`src/rtl/snes_multi_controller_if.sv`:
```
// Pad-side and CPU-side signal bundle for snes_multi_controller.
// The controller connects through the slave modport; the host/pad side uses master.
interface snes_multi_controller_if #(
  parameter int NUM_PADS = 2,
  parameter int NUM_BITS = 16
);
  logic                         MODE;
  logic                         START;
  logic [NUM_PADS-1:0]          DATA;
  logic                         LATCH;
  logic                         PULSE;
  logic [NUM_PADS*NUM_BITS-1:0] BUTTONS;
  logic [NUM_PADS*NUM_BITS-1:0] PRESSED;
  logic [NUM_PADS*NUM_BITS-1:0] RELEASED;
  logic                         VALID;
  logic                         BUSY;

  modport master (
    output MODE, START, DATA,
    input  LATCH, PULSE, BUTTONS, PRESSED, RELEASED, VALID, BUSY
  );

  modport slave (
    input  MODE, START, DATA,
    output LATCH, PULSE, BUTTONS, PRESSED, RELEASED, VALID, BUSY
  );
endinterface

```
`src/rtl/snes_multi_controller.sv`:
```
// Multi-pad NES/SNES controller poller: shared LATCH/PULSE, one DATA line per pad,
// held-button state plus one-cycle press/release strobes per frame.
module snes_multi_controller #(
  parameter int NUM_PADS     = 2,
  parameter int NUM_BITS     = 16,
  parameter int LATCH_CYCLES = 600,
  parameter int HALF_CYCLES  = 300,
  parameter int POLL_CYCLES  = 833333
) (
  input logic                   CLOCK,
  input logic                   CLR_N,
  snes_multi_controller_if.slave bus
);

  localparam int PH_MAX = (LATCH_CYCLES > HALF_CYCLES) ? LATCH_CYCLES : HALF_CYCLES;
  localparam int PH_W   = (PH_MAX > 1) ? $clog2(PH_MAX) : 1;
  localparam int BIT_W  = $clog2(NUM_BITS) + 1;
  localparam int IDX_W  = (NUM_BITS > 1) ? $clog2(NUM_BITS) : 1;
  localparam int POLL_W = (POLL_CYCLES > 1) ? $clog2(POLL_CYCLES) : 1;
  localparam int W      = NUM_PADS * NUM_BITS;

  typedef enum logic [2:0] {
    IDLE,
    LATCH_ST,
    SETTLE,
    LOW,
    HIGH,
    DONE
  } state_t;

  state_t                             state, state_n;
  logic [PH_W-1:0]                    phase, phase_n;
  logic [BIT_W-1:0]                   bit_idx, bit_n;
  logic [POLL_W-1:0]                  poll;
  logic [NUM_PADS-1:0]                sync_meta, sync_data;
  logic [NUM_BITS-1:0][NUM_PADS-1:0]  shadow;
  logic [W-1:0]                       shadow_flat;
  logic [W-1:0]                       buttons_q, pressed_q, released_q;
  logic                               valid_q;
  logic                               sample, done, trigger;
  logic                               latch_last, half_last, bit_last;
  logic [IDX_W-1:0]                   sample_idx;

  assign latch_last = (phase == PH_W'(LATCH_CYCLES - 1));
  assign half_last  = (phase == PH_W'(HALF_CYCLES - 1));
  assign bit_last   = (bit_idx == BIT_W'(NUM_BITS - 1));
  assign sample_idx = bit_idx[IDX_W-1:0];
  assign trigger    = bus.MODE ? (poll == POLL_W'(POLL_CYCLES - 1)) : bus.START;

  assign bus.LATCH    = (state == LATCH_ST);
  assign bus.PULSE    = (state != LOW);
  assign bus.BUSY     = (state != IDLE);
  assign bus.BUTTONS  = buttons_q;
  assign bus.PRESSED  = pressed_q;
  assign bus.RELEASED = released_q;
  assign bus.VALID    = valid_q;

  // Two-flop synchroniser per pad DATA line; idles high (no button pressed).
  always_ff @(posedge CLOCK or negedge CLR_N) begin
    if (!CLR_N) begin
      sync_meta <= '1;
      sync_data <= '1;
    end else begin
      sync_meta <= bus.DATA;
      sync_data <= sync_meta;
    end
  end

  // Poll timer: free-runs and wraps in free-run mode, held at zero otherwise.
  always_ff @(posedge CLOCK or negedge CLR_N) begin
    if (!CLR_N) begin
      poll <= '0;
    end else if (!bus.MODE || poll == POLL_W'(POLL_CYCLES - 1)) begin
      poll <= '0;
    end else begin
      poll <= poll + POLL_W'(1);
    end
  end

  // Frame FSM state, phase counter and bit index registers.
  always_ff @(posedge CLOCK or negedge CLR_N) begin
    if (!CLR_N) begin
      state   <= IDLE;
      phase   <= '0;
      bit_idx <= '0;
    end else begin
      state   <= state_n;
      phase   <= phase_n;
      bit_idx <= bit_n;
    end
  end

  // Next-state logic; SETTLE and HIGH share the end-of-phase sample step.
  always_comb begin
    state_n = state;
    phase_n = phase + PH_W'(1);
    bit_n   = bit_idx;
    sample  = 1'b0;
    done    = 1'b0;
    case (state)
      IDLE: begin
        phase_n = '0;
        bit_n   = '0;
        if (trigger) state_n = LATCH_ST;
      end
      LATCH_ST: begin
        if (latch_last) begin
          phase_n = '0;
          state_n = SETTLE;
        end
      end
      SETTLE, HIGH: begin
        if (half_last) begin
          sample  = 1'b1;
          phase_n = '0;
          bit_n   = bit_idx + BIT_W'(1);
          state_n = bit_last ? DONE : LOW;
        end
      end
      LOW: begin
        if (half_last) begin
          phase_n = '0;
          state_n = HIGH;
        end
      end
      DONE: begin
        done    = 1'b1;
        phase_n = '0;
        state_n = IDLE;
      end
      default: begin
        phase_n = '0;
        state_n = IDLE;
      end
    endcase
  end

  // Shadow register collects one active-high bit per pad at each sample point.
  always_ff @(posedge CLOCK or negedge CLR_N) begin
    if (!CLR_N) begin
      shadow <= '0;
    end else if (sample) begin
      shadow[sample_idx] <= ~sync_data;
    end
  end

  // Reorder shadow (bit-major) into the pad-major output layout.
  always_comb begin
    shadow_flat = '0;
    for (int unsigned p = 0; p < NUM_PADS; p++) begin
      for (int unsigned k = 0; k < NUM_BITS; k++) begin
        shadow_flat[p*NUM_BITS + k] = shadow[k][p];
      end
    end
  end

  // Publish the frame on DONE and generate one-cycle edge strobes.
  always_ff @(posedge CLOCK or negedge CLR_N) begin
    if (!CLR_N) begin
      buttons_q  <= '0;
      pressed_q  <= '0;
      released_q <= '0;
      valid_q    <= 1'b0;
    end else if (done) begin
      buttons_q  <= shadow_flat;
      pressed_q  <= shadow_flat & ~buttons_q;
      released_q <= ~shadow_flat & buttons_q;
      valid_q    <= 1'b1;
    end else begin
      pressed_q  <= '0;
      released_q <= '0;
      valid_q    <= 1'b0;
    end
  end

endmodule

```
`src/flat_wrapper.sv`:
```
// flat-port wrapper written by rule: the top's interface ports become plain ports
module snes_multi_controller_flat 
#(
  parameter int NUM_PADS     = 2,
  parameter int NUM_BITS     = 16,
  parameter int LATCH_CYCLES = 600,
  parameter int HALF_CYCLES  = 300,
  parameter int POLL_CYCLES  = 833333
)
  (CLOCK, CLR_N, bus_MODE, bus_START, bus_DATA, bus_LATCH, bus_PULSE, bus_BUTTONS, bus_PRESSED, bus_RELEASED, bus_VALID, bus_BUSY);
  snes_multi_controller_if #(.NUM_PADS(NUM_PADS), .NUM_BITS(NUM_BITS)) bus_i ();
  input logic CLOCK;
  input logic CLR_N;
  input wire logic [$bits(bus_i.MODE)-1:0] bus_MODE;
  input wire logic [$bits(bus_i.START)-1:0] bus_START;
  input wire logic [$bits(bus_i.DATA)-1:0] bus_DATA;
  output wire logic [$bits(bus_i.LATCH)-1:0] bus_LATCH;
  output wire logic [$bits(bus_i.PULSE)-1:0] bus_PULSE;
  output wire logic [$bits(bus_i.BUTTONS)-1:0] bus_BUTTONS;
  output wire logic [$bits(bus_i.PRESSED)-1:0] bus_PRESSED;
  output wire logic [$bits(bus_i.RELEASED)-1:0] bus_RELEASED;
  output wire logic [$bits(bus_i.VALID)-1:0] bus_VALID;
  output wire logic [$bits(bus_i.BUSY)-1:0] bus_BUSY;
  assign bus_i.MODE = bus_MODE;
  assign bus_i.START = bus_START;
  assign bus_i.DATA = bus_DATA;
  assign bus_LATCH = bus_i.LATCH;
  assign bus_PULSE = bus_i.PULSE;
  assign bus_BUTTONS = bus_i.BUTTONS;
  assign bus_PRESSED = bus_i.PRESSED;
  assign bus_RELEASED = bus_i.RELEASED;
  assign bus_VALID = bus_i.VALID;
  assign bus_BUSY = bus_i.BUSY;
  snes_multi_controller #(.NUM_PADS(NUM_PADS), .NUM_BITS(NUM_BITS), .LATCH_CYCLES(LATCH_CYCLES), .HALF_CYCLES(HALF_CYCLES), .POLL_CYCLES(POLL_CYCLES)) u_core (.CLOCK(CLOCK), .CLR_N(CLR_N), .bus(bus_i));
endmodule
```
`config.mk`:
```
export PLATFORM = asap7
export DESIGN_NAME = snes_multi_controller_flat
export DESIGN_NICKNAME = d
export VERILOG_FILES = /design/src/rtl/snes_multi_controller_if.sv /design/src/rtl/snes_multi_controller.sv /design/src/flat_wrapper.sv
export SDC_FILE = /design/constraint.sdc
export NUM_CORES = 1
export LEC_CHECK = 0
export BUFFER_PORTS_ARGS = -buffer_cell BUFx2_ASAP7_75t_R
export CAP_MARGIN = 10
export CELL_PAD_IN_SITES_DETAIL_PLACEMENT = 1
export CELL_PAD_IN_SITES_GLOBAL_PLACEMENT = 1
export CORE_ASPECT_RATIO = 0.75
export CORE_MARGIN = 0.75
export CORE_UTILIZATION = 51
export CORNER = TC
export DETAILED_ROUTE_END_ITERATION = 8
export GPL_TIMING_DRIVEN = 0
export PLACE_DENSITY = 0.89
export SYNTH_ARGS = -nofsm -noshare
export SYNTH_HDL_FRONTEND = slang
export SYNTH_SLANG_ARGS = --single-unit
```
`constraint.sdc`:
```
# times in ps, capacitances in fF
create_clock -name CLOCK -period 640 [get_ports CLOCK]
set_input_delay 96 -clock CLOCK [delete_from_list [all_inputs] [get_ports CLOCK]]
set_output_delay 96 -clock CLOCK [all_outputs]
set_load 3 [all_outputs]
```
==> results.sh, run 1 <==
export IMPL_num_vias=7173
export IMPL_run_status="finished clean"
export IMPL_die_w_um=18.19
export IMPL_firstDrtPassIters=3
export IMPL_tritoncts="built"
export IMPL_final_core_util_pct=63.37
export IMPL_yosys_top_cells_area="DFFASRHQNx1 61%, AND3x1 7.4%, NAND2x1 6.5%"
export IMPL_min_path_type="in -> reg"
export IMPL_synthCells=696
export IMPL_synth_async_reset_ratio_pct=100.0
export IMPL_avgSynthCellArea_um2=0.1531
export IMPL_relSlewSlack_pct=60.50
export IMPL_routed_top_layer="M5"
export IMPL_ys_warn_count=1
export IMPL_max_cap_violations=0
export IMPL_grt_use_total_pct=10.26
export IMPL_grt_pass1_vias=6552
export IMPL_min_period_ps=386.7
export IMPL_dp_hpwl_mm=1.519
export IMPL_synth_area_leader_cell="DFFASRHQNx1"
export IMPL_layout_nets=998
export IMPL_initial_core_util_pct=51.57
export IMPL_worstMarginPinSlew_ps=126.4
export IMPL_syn_area_um2=106.5
export IMPL_slew_viol_final=0
export IMPL_cts_buffers=17
export IMPL_ctsLongestPathBuffers=2
export IMPL_leakagePower_nw=89.90
export IMPL_gp_congestion=0.5528
export IMPL_antenna_cells=0
export IMPL_clk_latency_ps=86
export IMPL_cts_clk_slew_worst_paths_ps=17
export IMPL_finalCritPeriodShare_pct=60.42
export IMPL_detail_route_antenna_nets=0
export IMPL_crit_type="reg -> out"
export IMPL_drive_gt1_share_pct=26.07
export IMPL_cts_resized=0
export IMPL_cp_data_required_time_ps=544
export IMPL_yosys_cell_types_count=25
export IMPL_rsz0062_at_grt="false"
export IMPL_grt_pass1_wl_mm=3.283
export IMPL_area_growth_pct=22.87
export IMPL_postCtsSetupBuffers=0
export IMPL_multi_input_area_um2=33.14
export IMPL_port_buffer_count=105
export IMPL_vdd_drop_max_v=0.003461
export IMPL_hold_worst_slack_ps=10.54
export IMPL_cts_num_sinks=171
export IMPL_placementRows=46
export IMPL_hold_violations=0
export IMPL_critPathMaxFanout=7
export IMPL_drt_initial_drc_count=215
export IMPL_p_total_w=0.0009144
export IMPL_yosys_register_bits=171
export IMPL_power_density_nw_per_um2=6985
export IMPL_holdBufCountCts=0
export IMPL_die_h_um=14.02
export IMPL_boundaryPins=106
export IMPL_finalSetupViolCount=0
export IMPL_finClkSkew_ps=5.626
export IMPL_m3_length_mm=1.063
export IMPL_drt_m2_wl_um=790
export IMPL_fp_coreArea_um2=206.6
export IMPL_wire_per_inst_um=1.930
export IMPL_startpoint_type="register"
export IMPL_ys_seq_area_share_pct=60.85
export IMPL_ctsRootBufferMaster="BUFx4"
export IMPL_synth_commonest_cells="171 x DFFASRHQNx1, 148 x INVx1, 90 x AND3x1, 79 x NAND2x1, 64 x OA21x2"
export IMPL_arrival_ps=291
export IMPL_regArea_um2=64.82
export IMPL_nFillCells=1529
export IMPL_die_area_um2=255.0
export IMPL_max_clock_freq_mhz=2586
export IMPL_grt_overflow_total=0
export IMPL_fin_tns_setup_ps=0
export IMPL_synthFlopType="DFFASRHQNx1"
export IMPL_drc_errors=0
export IMPL_yosysTopAreaCellShare_pct=60.85
export IMPL_wl_m4_um=205
export IMPL_viasPerCell=6.539
export IMPL_drt_wl_total_mm=2.117
export IMPL_synth_most_common_cell="DFFASRHQNx1"
export IMPL_h_tree_depth=4
export IMPL_critical_path_endpoint_type="output port"
export IMPL_grt_max_degree=60
[cell families (layout without fill, tap and decap cells)]
group	after synthesis	after routing	synth area share [%]
simple gates	241	241	20.39
buf+inv	176	315	8.006
flops	171	171	60.85
compound gates	98	98	9.361
xor+xnor	9	9	1.355
other cells	1	171	0.04106
[cell type report]
type                       count  area share [%]
buffer                        28           1.571
clock buffer                  20           3.041
clock inverter                12           1.292
inverter                     148           4.945
multi-input combinational    348           25.32
sequential                   171           49.52
tap                           92           2.049
tie                          171           5.714
timing repair buffer         107           6.549
[critical path, stage by stage (launching register included)]
cell	delay (ps)
DFFASRHQNx1	82
INVx1	35
OR3x1	35
BUFx2	24
BUFx2	26
[layout by cell type, fill, tap and decap left out, types with 17 or more instances in the layout]
cell type	n
NAND2x1	79
DFFASRHQNx1	171
BUFx2	131
TIEHIx1	171
AND3x1	90
OR3x1	17
BUFx10	19
OA21x2	64
INVx1	148
AO21x1	22
[registers in the layout, indices dropped and copies added, names as in the netlist]
register / flops
u_core.state: 3
u_core.shadow: 32
u_core.sync_data: 2
u_core.bus.PRESSED: 32
u_core.phase: 10
u_core.bus.VALID: 1
u_core.bus.BUTTONS: 32
u_core.bit_idx: 5
u_core.poll: 20
u_core.sync_meta: 2
u_core.bus.RELEASED: 32
[metrics by stage]
step,setup WS (ps),instance area [um2],std cells
3_3_place_gp,112.2,124.3,1063
3_5_place_dp,268.5,125.2,1065
4_1_cts,253.0,130.9,1097
6_report,253.3,130.9,1097
2_1_floorplan,283.3,114.0,866
5_1_grt,241.0,130.9,1097
[worst paths after layout]
check / from / to / slack [ps] / cells after the start
max in group asynchronous: CLR_N / u_core.sync_data[0] / 449 / 3
hold / removal: bus_DATA[0] / u_core.sync_meta[0] / 11 / 1
setup reg to reg: u_core.poll[1] / u_core.poll[19] / 258 / 6
min in group asynchronous: CLR_N / u_core.bus.PRESSED[26] / 19 / 1
setup / recovery: u_core.state[2] / bus_BUSY / 253 / 4
hold reg to reg: u_core.sync_meta[1] / u_core.sync_data[1] / 47 / 1
[metal layers]
metal  global-route usage, %  up-vias
M1                         -     2610
M2                     23.66     4066
M3                     21.15      421
M4                     2.693       76
M5                     2.950        0
M6                         0        0
M7                         0        -
[where the power goes]
part	switching [W]	internal, W
clock	0.000130	0.000141
sequential	0.0000283	0.000286
combinational	0.000189	0.000140
(Power assumes the default switching activity.)
==> inputs of run 2 (changes only) <==
CORE_UTILIZATION = 43   (was 51)
PLACE_DENSITY = 0.8   (was 0.89)
clock period = 310 ps   (was 640 ps; I/O delays follow)
==> run 2 against run 1 <==
  * The flow now finishes with violations (negative setup slack)
  * Hold slack got worse by 0.25 ps
  * Register-to-register slack worse by 270 ps
  * Die area up 17%
  * First-iteration DRC count is 36% lower
  * Global-route usage down 1.1 points
  * Largest cell class unchanged
==> results.sh, run 2 (synthesis gave the netlist of run 1 again) <==
export IMPL_violations="negative setup slack"
export IMPL_finalSetupViolCount=2
export IMPL_area_growth_pct=28.38
export IMPL_critPathMaxFanout=4
export IMPL_clk_latency_ps=89
export IMPL_placedCellCount=1073
export IMPL_final_cell_mix="171 x DFFASRHQNx1, 171 x TIEHIx1, 145 x INVx1, 132 x BUFx2, 90 x AND3x1"
export IMPL_cts_num_sinks=171
export IMPL_ctsRootBufferMaster="BUFx4"
export IMPL_grt_pass1_vias=6749
export IMPL_run_status="finished, violations left"
export IMPL_die_h_um=15.13
export IMPL_cp_data_required_time_ps=377
export IMPL_startpoint_type="register"
export IMPL_detail_route_antenna_nets=0
export IMPL_cts_buffers=17
export IMPL_min_path_type="in -> reg"
export IMPL_crit_type="reg -> reg"
export IMPL_setup_slack_ps=-15.28
export IMPL_finClkSkew_ps=7.643
export IMPL_leakagePower_nw=98.76
export IMPL_slew_viol_final=0
export IMPL_power_density_nw_per_um2=14140
export IMPL_grt_overflow_total=0
export IMPL_p_seq_share_pct=33.2
export IMPL_p_sw_w=0.0007546
export IMPL_grt_pass1_wl_mm=3.453
export IMPL_drt_wl_total_mm=2.195
export IMPL_vdd_drop_max_v=0.004198
export IMPL_regArea_um2=64.82
export IMPL_arrival_ps=393
export IMPL_worstMarginPinSlew_ps=204.3
export IMPL_initial_core_util_pct=43.49
export IMPL_hold_violations=0
export IMPL_viasPerCell=6.335
export IMPL_antenna_cells=0
export IMPL_max_cap_violations=0
export IMPL_nFillCells=1741
export IMPL_final_cells=1153
export IMPL_multi_input_area_um2=33.39
export IMPL_finalCritPeriodShare_pct=104.9
export IMPL_swShare_pct=39.03
export IMPL_die_area_um2=297.7
export IMPL_placementRows=50
export IMPL_final_core_util_pct=55.84
export IMPL_firstDrtPassIters=4
export IMPL_layout_nets=1046
export IMPL_relSlewSlack_pct=36.15
export IMPL_dpl_worst_slack_ps=-53.40
export IMPL_min_period_ps=325.3
export IMPL_grt_use_total_pct=9.145
export IMPL_die_w_um=19.68
export IMPL_pwr_share_clk_pct=29.2
export IMPL_num_vias=7304
export IMPL_grt_max_degree=66
export IMPL_critical_path_endpoint_type="register"
export IMPL_power_frac_comb_pct=37.6
export IMPL_h_tree_depth=4
export IMPL_boundaryPins=106
export IMPL_wire_per_inst_um=1.904
export IMPL_rsz0062_at_grt="true"
export IMPL_drt_initial_drc_count=137
export IMPL_gp_congestion=0.5132
export IMPL_tritoncts="built"
export IMPL_drive_gt1_share_pct=30.01
export IMPL_cts_clk_slew_worst_paths_ps=20
export IMPL_drc_errors=0
export IMPL_fp_coreArea_um2=244.9
export IMPL_p_int_w=0.001179
export IMPL_dp_hpwl_mm=1.478
export IMPL_port_buffer_count=105
export IMPL_ctsLongestPathBuffers=2
export IMPL_max_clock_freq_mhz=3074
[run 2: power by group through the flow]
stage | Sequential (W) | Combinational, W | Clock, W
floorplan | 0.000652 | 0.000501 | 0
global placement | 0.000658 | 0.000669 | 0
detailed placement | 0.000659 | 0.000680 | 0
CTS | 0.000641 | 0.000717 | 0.000570
global route | 0.000647 | 0.000766 | 0.000592
finish | 0.000641 | 0.000727 | 0.000565
[run 2: final timing paths]
path	startpoint	to	cells after the start	slack, ps
max	u_core.poll[1]	u_core.poll[19]	6	-15
min	bus_DATA[0]	u_core.sync_meta[0]	4	10
max reg2reg	u_core.poll[1]	u_core.poll[19]	6	-15
min reg2reg	u_core.sync_meta[1]	u_core.sync_data[1]	1	47
max in group asynchronous	CLR_N	u_core.sync_data[0]	4	189
min in group asynchronous	CLR_N	u_core.bus.PRESSED[25]	4	12
[run 2: cell type report]
type	instances	area share [%]
well taps	100	2.132
clock inverters	14	2.260
inverters	148	4.765
repair buffers	158	9.573
flip-flops and latches	171	47.39
clock buffers	18	2.590
tie cells	171	5.468
plain buffers	25	1.407
multi-input cells	348	24.41
[run 2: worst max-delay path, cell delays in order, from the launching register on]
cell	delay, ps
DFFASRHQNx1	65
OR4x1	46
OR4x1	44
OR5x1	51
OR4x1	43
XOR2x2	37
AND2x4	18
[run 2: metrics by stage]
step / TNS, ps / hold WS (ps) / power (W) / area [um2]
finish: -16.84 / 10.29 / 0.001933 / 136.8
global route: -65.64 / 5.083 / 0.002006 / 136.8
CTS: -31.88 / 7.873 / 0.001929 / 135.3
detailed placement: -443.9 / 47.32 / 0.001339 / 125.7
global placement: -7121 / 47.37 / 0.001326 / 124.7
floorplan: -72.16 / 19.83 / 0.001152 / 114.2
[run 2: layer usage]
metal / wire, um / share of wire, % / vias to the layer above / track usage (%)
M1: - / - / 2706 / -
M2: 876 / 40 / 4125 / 22.49
M3: 1058 / 48 / 409 / 17.59
M4: 209 / 9.5 / 64 / 2.724
M5: 51 / 2.3 / 0 / 2.280
M6: 0 / 0 / 0 / 0
M7: 0 / 0 / - / 0
[run 2: timing repair]
| action | in CTS | in global routing |
|---|---|---|
| resized for setup | 3 | 13 |
| hold buffers | 9 | 0 |
| hold endpoints to repair | 47 | 0 |
| pin swaps | 9 | 16 |
| cloned | 1 | 0 |
| setup buffers | 26 | 15 |
| setup endpoints to repair | 38 | 35 |
